### config.mk
export PLATFORM = ihp-sg13g2
export DESIGN_NAME = accu_result_fifo
export DESIGN_NICKNAME = d
export VERILOG_FILES = /design/src/rtl/accu_pkg.sv /design/src/rtl/accu_fifo_mem.sv /design/src/rtl/accu_result_fifo.sv
export SDC_FILE = /design/constraint.sdc
export NUM_CORES = 1
export LEC_CHECK = 0
export ABC_CLOCK_PERIOD_IN_PS = 1400
export BUFFER_PORTS_ARGS = -buffer_cell sg13g2_buf_2
export CAP_MARGIN = 20
export CORE_MARGIN = 24
export CORE_UTILIZATION = 55
export CTS_BUF_LIST = sg13g2_buf_16
export DETAILED_ROUTE_END_ITERATION = 7
export PLACE_DENSITY_LB_ADDON = 0.15
export SLEW_MARGIN = 20
export SYNTH_ARGS = -nofsm -noshare
export SYNTH_HDL_FRONTEND = slang
export SYNTH_SLANG_ARGS = --single-unit
### constraint.sdc
create_clock -name clk -period 1.4 [get_ports clk]
set_clock_uncertainty 0.2 [all_clocks]
set_input_delay 0.07 -clock clk [delete_from_list [all_inputs] [get_ports clk]]
set_output_delay 0.07 -clock clk [all_outputs]
set_load 0.1 [all_outputs]
### src/rtl/accu_pkg.sv
// Shared types and sizes for the accumulator stage and its result buffer.
package accu_pkg;
   localparam int SUM_W  = 10;          // 4 x 8-bit inputs summed
   localparam int MEAN_W = SUM_W - 2;   // sum / 4
   typedef logic [SUM_W-1:0] accu_sum_t;
endpackage

### src/rtl/accu_fifo_mem.sv
// Result FIFO storage: register array, synchronous write, asynchronous read.
// Storage is intentionally not reset; validity is tracked by the owner.
module accu_fifo_mem
   import accu_pkg::*;
#(
   parameter int DEPTH = 4,
   parameter int W     = SUM_W,
   parameter int AW    = $clog2(DEPTH)
) (
   input  logic          clk,
   input  logic          we_i,
   input  logic [AW-1:0] waddr_i,
   input  logic [W-1:0]  wdata_i,
   input  logic [AW-1:0] raddr_i,
   output logic [W-1:0]  rdata_o
);

   logic [W-1:0] mem_q [DEPTH];

   // Write one entry per cycle when enabled.
   always_ff @(posedge clk) begin
      if (we_i) mem_q[waddr_i] <= wdata_i;
   end

   assign rdata_o = mem_q[raddr_i];

endmodule

### src/rtl/accu_result_fifo.sv
// Buffers accumulator group sums behind a valid/ready port so the
// accumulator never stalls. First-word-fall-through; a push into a full
// queue without a simultaneous pop is dropped and flagged (sticky).
module accu_result_fifo
   import accu_pkg::*;
#(
   parameter int DEPTH = 4,
   parameter int SUM_W = accu_pkg::SUM_W
) (
   input  logic                       clk,
   input  logic                       rst_n,
   input  logic [SUM_W-1:0]           sum_in,
   input  logic                       sum_valid,
   output logic [SUM_W-1:0]           out_sum,
   output logic [SUM_W-3:0]           out_mean,
   output logic                       out_valid,
   input  logic                       out_ready,
   output logic [$clog2(DEPTH):0]     count,
   output logic                       overflow,
   input  logic                       clr_ovf
);

   localparam int PTR_W = $clog2(DEPTH);
   localparam int CNT_W = PTR_W + 1;

   logic [PTR_W-1:0] wr_ptr_q, wr_ptr_d;
   logic [PTR_W-1:0] rd_ptr_q, rd_ptr_d;
   logic [CNT_W-1:0] count_q, count_d;
   logic             ovf_q, ovf_d;
   logic             push, pop, full, wr_en;
   logic [SUM_W-1:0] rdata;

   assign push      = sum_valid;
   assign out_valid = (count_q != '0);
   assign pop       = out_valid && out_ready;
   assign full      = (count_q == CNT_W'(DEPTH));
   // A full queue still accepts when the head leaves in the same cycle.
   assign wr_en     = push && (!full || pop);

   accu_fifo_mem #(
      .DEPTH (DEPTH),
      .W     (SUM_W)
   ) u_mem (
      .clk     (clk),
      .we_i    (wr_en),
      .waddr_i (wr_ptr_q),
      .wdata_i (sum_in),
      .raddr_i (rd_ptr_q),
      .rdata_o (rdata)
   );

   // Next-state for pointers, occupancy and the sticky drop flag.
   always_comb begin
      wr_ptr_d = wr_ptr_q;
      rd_ptr_d = rd_ptr_q;
      count_d  = count_q;
      ovf_d    = ovf_q;
      if (wr_en) wr_ptr_d = wr_ptr_q + 1'b1;   // wraps modulo DEPTH
      if (pop)   rd_ptr_d = rd_ptr_q + 1'b1;
      case ({wr_en, pop})
         2'b10:   count_d = count_q + 1'b1;
         2'b01:   count_d = count_q - 1'b1;
         default: count_d = count_q;
      endcase
      // A new drop takes priority over a clear in the same cycle.
      if (clr_ovf)                ovf_d = 1'b0;
      if (push && full && !pop)   ovf_d = 1'b1;
   end

   // State registers; reset discards every queued entry.
   always_ff @(posedge clk or negedge rst_n) begin
      if (!rst_n) begin
         wr_ptr_q <= '0;
         rd_ptr_q <= '0;
         count_q  <= '0;
         ovf_q    <= 1'b0;
      end else begin
         wr_ptr_q <= wr_ptr_d;
         rd_ptr_q <= rd_ptr_d;
         count_q  <= count_d;
         ovf_q    <= ovf_d;
      end
   end

   // Head is forced to zero while empty so stale storage never leaks out.
   assign out_sum  = out_valid ? rdata : '0;
   assign out_mean = out_sum[SUM_W-1:2];
   assign count    = count_q;
   assign overflow = ovf_q;

endmodule

==> out/metrics.yaml, run 1 <==
run_status: "finished, final reports clean"
clk_pin_slew_ps: 20
fmax_mhz: 742
finalNonFillerCells: 275
core_mm2: 0.00726
reg2reg_to: "u_mem.mem_q[0][1]"
cts_tree: "built"
pin_count: 38
initial_core_util_pct: 58.3
cp_data_arrival_time_ps: 1190
port_buffers: 37
avgSynthCellArea_um2: 24.5
hold_violations: 0
num_antenna_cells: 0
numCtsBuffers: 9
worst_setup_path_start_kind: "input pin"
yosysSeqAreaShare_pct: 55.5
post-route-util_pct: 77.6
ys_top_cells_by_area: "dfrbpq_1 55%, mux2_1 17%, mux4_1 9.0%"
reg2reg_from: "count[2]"
max_stage_delay_ps: 360
crit_type: "in2reg"
h-tree-depth: 3
drt_iter0_drc: 111
cts_buffer_depth: 2
clock-root-buffer: "buf_16"
drcViolationCount: 0
routed_wl_mm: 7.47
rsz0062_at_grt: "false"
num_vias: 1532
reg2regPathDepth: 5
dpl.hpwl_mm: 5.52
period_share_pct: 96.3
insertion_delay_ps: 160
dpl_cell_area_mm2: 0.00491
maxCapViolations: 0
fin_area_mm2: 0.00564
hp-class: "reg2reg"
numClockSinks: 48
vias_per_cell: 5.57
final_antenna_net_count: 0
grt_pass1_vias: 1677
path_cells: "dlygate4sd3_1 -> buf_2 -> nor2b_2 -> nand2_2 -> nand3b_1 -> buf_1 -> mux2_1"
hp-start: "overflow"
die_h_um: 136
crit_path_end: "u_mem.mem_q[0][1]"
tns_ps: 0
tightestPinTransition_ps: 221
syn_area_mm2: 0.00424
drt-wirelength-per-cell_um: 27.1
postCtsSetupBuffers: 0
synth_cells: 173
track_usage_pct: 5.73
slew_headroom_pct: 91.2
gr-total-overflow: 0
yosys_most_used_dff: "dfrbpq_1"
fin_crit_ps: 1350
yosysMostFrequentCell: "dfrbpq_1"
critPathLaunch: "out_ready"
syn_to_final_growth_pct: 33.1
slew_violations: 0
critPathMaxFanout: 6
synth_top_area_share_pct: 55.5
crit_family: "buffers and inverters"
globalplace.congestion: 0.485
setup_violations: 0
path_buf_inv: 3
worstPathRequired_ps: 1240
rrSetupSlack_ps: 150
die_x_um: 136
netlist_top_cells_count: "48 x dfrbpq_1, 40 x mux2_1, 12 x nor2b_1, 11 x buf_1, 10 x mux4_1"
finalNetCount: 285
nWellTaps: 0
slowest_stage: "dlygate4sd3_1"
ys_seq_elements: 48
die_area_mm2: 0.0184
dp.cells: 245
num_rows: 22
drv_fanout: 0
crit_cells: 7
yosys_warnings: 1
drive_gt1_share_pct: 26.2
crit_path_end_kind: "flop"
antenna_found_initial: 0
first_pass_iters: 4
grt_max_degree: 9
synth_cell_types: 28
grt_pass1_wl_mm: 11.2
synth_area_leader_cell: "dfrbpq_1"
per-stage QoR:
step | hold WS [ps] | setup slack [ps]
floorplan | -48.6 | -95.9
global placement | 16.5 | 169
detailed placement | 20.9 | 144
CTS | 92.5 | -11.0
global route | 109 | 0.282
finish | 91.4 | 52.3
cells by family (layout without fill, tap and decap cells):
| group | Yosys count | count (layout) | synth area share (%) |
|---|---|---|---|
| AO/OA/AOI/OAI | 7 | 7 | 1.67 |
| XOR/XNOR | 5 | 5 | 1.71 |
| buffers and inverters | 22 | 85 | 6.16 |
| flip-flops | 48 | 48 | 55.5 |
| multiplexers | 50 | 50 | 26.1 |
| other | 1 | 40 | 0.171 |
| AND/OR/NAND/NOR | 40 | 40 | 8.69 |
flip-flops by register name, indices dropped and copies added (netlist names):
name         flops
overflow         1
wr_ptr_q         2
rd_ptr_q         2
u_mem.mem_q     40
count            3
metal layers:
metal,GRT usage [%],routed length (µm),vias up
Metal5,0,0,-
Metal4,0.254,153,0
Metal3,9.22,3240,26
Metal2,14.0,4080,698
Metal1,-,-,808
cell type report:
cell class	instances	area (µm²)
multi-input combinational	102	1650
sequential	48	2360
fill	268	1620
tie	40	290
timing repair buffer	66	875
clock buffer	9	408
clock inverter	7	38.1
inverter	3	16.3
worst min path at each step:
| stage | to | slack (ps) | depth (start not counted) |
|---|---|---|---|
| floorplan | overflow | -50 | 1 |
| global placement | overflow | 20 | 2 |
| detailed placement | overflow | 20 | 2 |
| CTS | overflow | 90 | 2 |
| global route | overflow | 110 | 2 |
| finish | overflow | 90 | 2 |
worst reg2reg max path: cells and delay by family (launching register included):
kind / cells / stage delay, ps
buffers and inverters: 1 / 170
muxes: 1 / 200
DFF: 1 / 220
and+or+nand+nor: 3 / 350
repair_timing:
item                                    4_1_cts  5_1_grt
endpoints found under the setup margin        8       23
gates resized for setup                       1       13
hold buffers                                 14        0
hold endpoints to repair                     53        0
layout by cell type, fill, tap and decap left out, types with 2 or more instances in the layout:
master and n:
nand4_1 2, buf_16 12, nor2b_2 10, buf_1 7
nand2_1 5, nand3b_1 2, nor2b_1 4, dfrbpq_1 44
o21ai_1 4, nor2_1 6, dfrbpq_2 4, xnor2_1 3
buf_4 9, xor2_1 2, mux4_1 10, dlygate4sd3_1 14
nand3_1 4, mux2_1 40, inv_1 10, buf_8 2
buf_2 31, tiehi 40
Power of run 1 is left out: the tool's default activity adds up to more than one toggle a clock period on the data nets, which glitch-free logic cannot reach.
==> inputs of run 2 (changes only) <==
- ABC_CLOCK_PERIOD_IN_PS: 1400 -> 1600
- RECOVER_POWER: not set -> 100
- clock period: 1.4 -> 1.6 ns (I/O delays scaled with it)
==> run 2 against run 1 <==
Effect of this change:
- wire length is 0.76% lower
- cell area is 2.5% lower
- core utilization down 2.0 points
- die area unchanged
- first-iteration DRC count rose by 6.3%
- flip-flop and latch count stayed put
- critical endpoint is now u_mem.mem_q[3][1]
==> out/metrics.yaml, run 2 (same netlist as run 1, synthesis figures left out) <==
globalplace.congestion: 0.483  # -0.41%
drt_iter0_drc: 118  # +6.3%
postCtsSetupBuffers: 0  # unchanged
holdWs_ps: 9.02  # -82.4 ps
grt_pass1_wl_mm: 11.6  # +4.0%
final_antenna_net_count: 0  # unchanged
post-route-util_pct: 75.7  # -2.0 points
cts_tree: "built"
drv_fanout: 0  # unchanged
fmax_mhz: 658
cp_data_arrival_time_ps: 1360  # +170 ps
clk_pin_slew_ps: 20  # about the same
die_x_um: 136  # unchanged
layout_commonest_cell: "dfrbpq_1"
crit_path_end_kind: "flop"
worstPathRequired_ps: 1440  # +200 ps
grt_max_degree: 9  # unchanged
slew_headroom_pct: 82.4  # -8.8 points
die_h_um: 136  # unchanged
cts_buffer_depth: 2  # unchanged
first_pass_iters: 4  # unchanged
numCtsBuffers: 9  # unchanged
period_share_pct: 95.0
run_status: "finished, final reports clean"
maxCapViolations: 0  # unchanged
num_rows: 22  # unchanged
tns_ps: 0  # unchanged
h-tree-depth: 3  # unchanged
largest_reg_flops: 40  # unchanged
num_antenna_cells: 0  # unchanged
slew_violations: 0  # unchanged
finalNonFillerCells: 272  # -1.1%
initial_core_util_pct: 58.3  # unchanged
largest-register: "u_mem.mem_q"
port_buffers: 37  # unchanged
track_usage_pct: 5.87  # +0.13 points
num_vias: 1532  # unchanged
antenna_found_initial: 0  # unchanged
drive_gt1_share_pct: 20.6  # -5.6 points
drt-wirelength-per-cell_um: 27.2  # +0.33%
hp-class: "in2reg"
routed_wl_mm: 7.41  # -0.76%
clock-root-buffer: "buf_16"
worst_setup_path_start_kind: "input pin"
crit_type: "in2reg"
rsz0062_at_grt: "false"
critPathMaxFanout: 6  # unchanged
pin_count: 38  # unchanged
grt_pass1_vias: 1664  # -0.78%
mostFrequentLayoutCells: "45 x dfrbpq_1, 40 x mux2_1, 40 x tiehi"
gr-total-overflow: 0  # unchanged
dpl.hpwl_mm: 5.65  # +2.3%
die_area_mm2: 0.0184  # unchanged
tightestPinTransition_ps: 442  # +221 ps
dp.cells: 243  # -0.82%
fin_crit_ps: 1520
hold_violations: 0  # unchanged
numClockSinks: 48  # unchanged
nWellTaps: 0  # unchanged
vias_per_cell: 5.63  # +1.1%
drcViolationCount: 0  # unchanged
finalNetCount: 282  # -1.1%
syn_to_final_growth_pct: 29.7
setup_violations: 0  # unchanged
insertion_delay_ps: 160  # about the same
core_mm2: 0.00726  # unchanged
[run 2: metal layers]
layer,up-vias,wire [µm],GRT usage [%]
Metal1,800,-,-
Metal4,0,168,0.153
Metal5,-,0,0
Metal2,699,4060,14.9
Metal3,33,3180,9.14
[run 2: stage by stage]
stage               setup WS, ps  cell area (µm²)
floorplan                   22.0             4690
finish                      80.0             5500
detailed placement           256             4950
global placement             252             4950
CTS                         79.3             5610
global route                2.76             5500
[run 2: timing repair]
| item | 4_1_cts | 5_1_grt |
|---|---|---|
| endpoints found under the hold margin | 51 | 0 |
| gates resized for setup | 0 | 0 |
| hold buffers | 13 | 0 |
| setup endpoints to repair | 0 | 0 |
[run 2: final timing paths]
| check | from | end | slack, ps | depth (start not counted) |
|---|---|---|---|---|
| setup reg to reg | count[2] | u_mem.mem_q[3][1] | 140 | 5 |
| setup / recovery | sum_valid | u_mem.mem_q[3][1] | 80 | 7 |
| max in group asynchronous | rst_n | wr_ptr_q[0] | 740 | 2 |
| hold reg to reg | wr_ptr_q[0] | wr_ptr_q[0] | 100 | 1 |
| hold / removal | out_ready | count[0] | 9 | 3 |
| min in group asynchronous | rst_n | count[2] | 430 | 2 |
[run 2: layout make-up]
cell class | count | area, µm²
clock buffers | 9 | 408
clock inverters | 7 | 38.1
fillers | 279 | 1770
inverters | 3 | 16.3
multi-input cells | 102 | 1620
flip-flops and latches | 48 | 2360
tie cells | 40 | 290
repair buffers | 63 | 767
[run 2: critical path, cell delays in order]
cell and delay (ps):
dlygate4sd3_1 360, buf_2 100, nand2_1 60, a21oi_1 150
and2_1 220, buf_2 200, mux2_1 190
Power of run 2 is left out for the same reason.
==> inputs of run 3 (changes only) <==
- ABC_AREA: not set -> 1
- CELL_PAD_IN_SITES_DETAIL_PLACEMENT: not set -> 1
- CELL_PAD_IN_SITES_GLOBAL_PLACEMENT: not set -> 1
- CORE_UTILIZATION: 55 -> 48
==> run 3 against run 2 <==
Effect of this change:
- synthesized cell count grew 57%
- wire length grew 22%
- critical path depth grew 2
- final cell count increased by 39%
- critical path type unchanged
- critical endpoint is now u_mem.mem_q[1][2]
- highest routed layer unchanged
==> out/metrics.yaml, run 3 <==
slew_headroom_pct: 82.8  # +0.47 points
run_status: "finished, final reports clean"
dpl.hpwl_mm: 6.47  # +15%
synth_cells: 272  # +57%
numClockSinks: 48  # unchanged
h-tree-depth: 3  # unchanged
drive_gt1_share_pct: 15.9  # -4.7 points
yosys_warnings: 1  # unchanged
drv_fanout: 0  # unchanged
syn_to_final_growth_pct: 30.9
synth_top_area_share_pct: 55.1  # -0.40 points
die_x_um: 142  # +4.8%
rrSetupSlack_ps: 170  # +30 ps
num_vias: 1992  # +30%
cp_data_arrival_time_ps: 1330  # -30 ps
finalNonFillerCells: 377  # +39%
hp-class: "reg2reg"
cts_tree: "built"
clk_pin_slew_ps: 20  # about the same
synth_area_leader_cell: "dfrbpq_1"
first_pass_iters: 4  # unchanged
yosysSeqAreaShare_pct: 55.1  # -0.40 points
antenna_found_initial: 0  # unchanged
drt-wirelength-per-cell_um: 23.9  # -12%
worstPathRequired_ps: 1420  # -20 ps
drt_iter0_drc: 150  # +27%
hold_violations: 0  # unchanged
crit_type: "in2reg"
rsz0062_at_grt: "true"
period_share_pct: 94.2  # -0.79 points
die_h_um: 142  # +4.8%
drcViolationCount: 0  # unchanged
nWellTaps: 0  # unchanged
ys_seq_elements: 48  # unchanged
avgSynthCellArea_um2: 15.7  # -36%
synth_comb_area_leader: "simple AND/OR/NAND/NOR gates"
synthXorXnorAreaFrac_pct: 2.38  # +0.67 points
worst_setup_path_start_kind: "input pin"
gr-total-overflow: 0  # unchanged
track_usage_pct: 6.47  # +0.60 points
ctsResizeCount: 0  # unchanged
crit_path_end_kind: "flop"
yosys-mux-area-fraction_pct: 0  # -26 points
tns_ps: 0  # unchanged
maxCapViolations: 0  # unchanged
largest-register: "u_mem.mem_q"
synth-compound-area-share_pct: 15.3  # +14 points
netlist_top_cells_count: "52 x o21ai_1, 48 x dfrbpq_1, 45 x nand2_1, 27 x inv_1, 22 x nand2b_1"
fin_area_mm2: 0.00559  # +1.7%
insertion_delay_ps: 160  # about the same
largest_reg_flops: 40  # unchanged
finalNetCount: 387  # +37%
setup_violations: 0  # unchanged
fmax_mhz: 663  # +0.84%
yosys.area_share.simple_pct: 18.2  # +9.5 points
grt_pass1_wl_mm: 14.5  # +24%
numCtsBuffers: 9  # unchanged
synth_cell_types: 17  # -39%
tightestPinTransition_ps: 430  # -11.8 ps
routed_wl_mm: 9.02  # +22%
num_rows: 24  # +9.1%
port_buffers: 37  # unchanged
vias_per_cell: 5.28  # -6.2%
dp.cells: 346  # +42%
slew_violations: 0  # unchanged
yosys_most_used_dff: "dfrbpq_1"
mostFrequentLayoutCells: "52 x o21ai_1, 46 x nand2_1, 45 x dfrbpq_1"
core_mm2: 0.00853  # +17%
fin_crit_ps: 1510  # -12.6 ps
grt_max_degree: 9  # unchanged
clock-root-buffer: "buf_16"
num_antenna_cells: 0  # unchanged
syn_area_mm2: 0.00427  # +0.73%
dpl_cell_area_mm2: 0.00497  # +0.44%
die_area_mm2: 0.0203  # +9.8%
initial_core_util_pct: 50.0  # -8.3 points
layout_commonest_cell: "o21ai_1"
pin_count: 38  # unchanged
globalplace.congestion: 0.469  # -2.9%
grt_pass1_vias: 2158  # +30%
cts_buffer_depth: 2  # unchanged
ys_top_cells_by_area: "dfrbpq_1 55%, o21ai_1 11%, nand2_1 7.6%"
yosysMostFrequentCell: "o21ai_1"
final_antenna_net_count: 0  # unchanged
critPathMaxFanout: 8  # +2
-- run 3: cell count changes after synthesis, moves of 7 or more --
cell,delta
a21oi_1,+19
buf_4,+7
inv_1,+24
mux2_1,-40
mux4_1,-10
nand2_1,+40
nand2b_1,+21
nand3_1,+8
nor2b_1,-12
o21ai_1,+48
-- run 3: repair_timing --
item	CTS	global route
endpoints found under the hold margin	50	0
hold buffers	15	0
setup buffers	0	0
endpoints found under the setup margin	0	1
-- run 3: worst paths after layout --
| kind | startpoint | to | depth (start not counted) |
|---|---|---|---|
| max | out_ready | u_mem.mem_q[1][2] | 9 |
| min | u_mem.mem_q[0][4] | u_mem.mem_q[0][4] | 2 |
| max reg2reg | count[0] | u_mem.mem_q[0][1] | 8 |
| min reg2reg | u_mem.mem_q[0][4] | u_mem.mem_q[0][4] | 2 |
| max in group asynchronous | rst_n | rd_ptr_q[0] | 2 |
| min in group asynchronous | rst_n | count[1] | 2 |
-- run 3: layer usage --
| layer | share of wire [%] | global-route usage, % | vias to the layer above | wire (µm) |
|---|---|---|---|---|
| Metal5 | 0 | 0 | - | 0 |
| Metal1 | - | - | 1072 | - |
| Metal4 | 1.7 | 0 | 0 | 149 |
| Metal3 | 42 | 9.58 | 29 | 3820 |
| Metal2 | 56 | 17.2 | 891 | 5050 |
-- run 3: layout make-up --
cell class / count / area [µm²]
clock inverter: 7 / 38.1
clock buffer: 9 / 408
tie: 40 / 290
inverter: 29 / 167
fill: 556 / 2940
timing repair buffer: 72 / 777
multi-input combinational: 172 / 1550
sequential: 48 / 2360
-- run 3: critical path: stages --
cell and delay, ps:
dlygate4sd3_1 350, buf_2 90, nor2_2 40, nand2_2 50, nand2_2 80, nor2_1 170, nand2_2 190, buf_1 170
o21ai_1 110
-- run 3: kinds of logic (layout without fill, tap and decap cells) --
family	Yosys count	after routing
buf+inv	51	117
simple gates	93	93
xor+xnor	7	7
flops	48	48
other cells	1	40
compound gates	72	72
-- run 3: stage by stage --
| stage | setup slack, ps | hold slack, ps | utilization, % |
|---|---|---|---|
| after global placement | 350 | 76.0 | 58.2 |
| after detailed placement | 283 | 76.5 | 58.2 |
| after floorplan | -71.7 | -23.0 | - |
| after CTS | 73.2 | 88.9 | 66.3 |
| final | 92.7 | 86.0 | 65.5 |
| after global routing | -0.786 | 104 | 65.5 |
Power of run 3 is left out for the same reason.
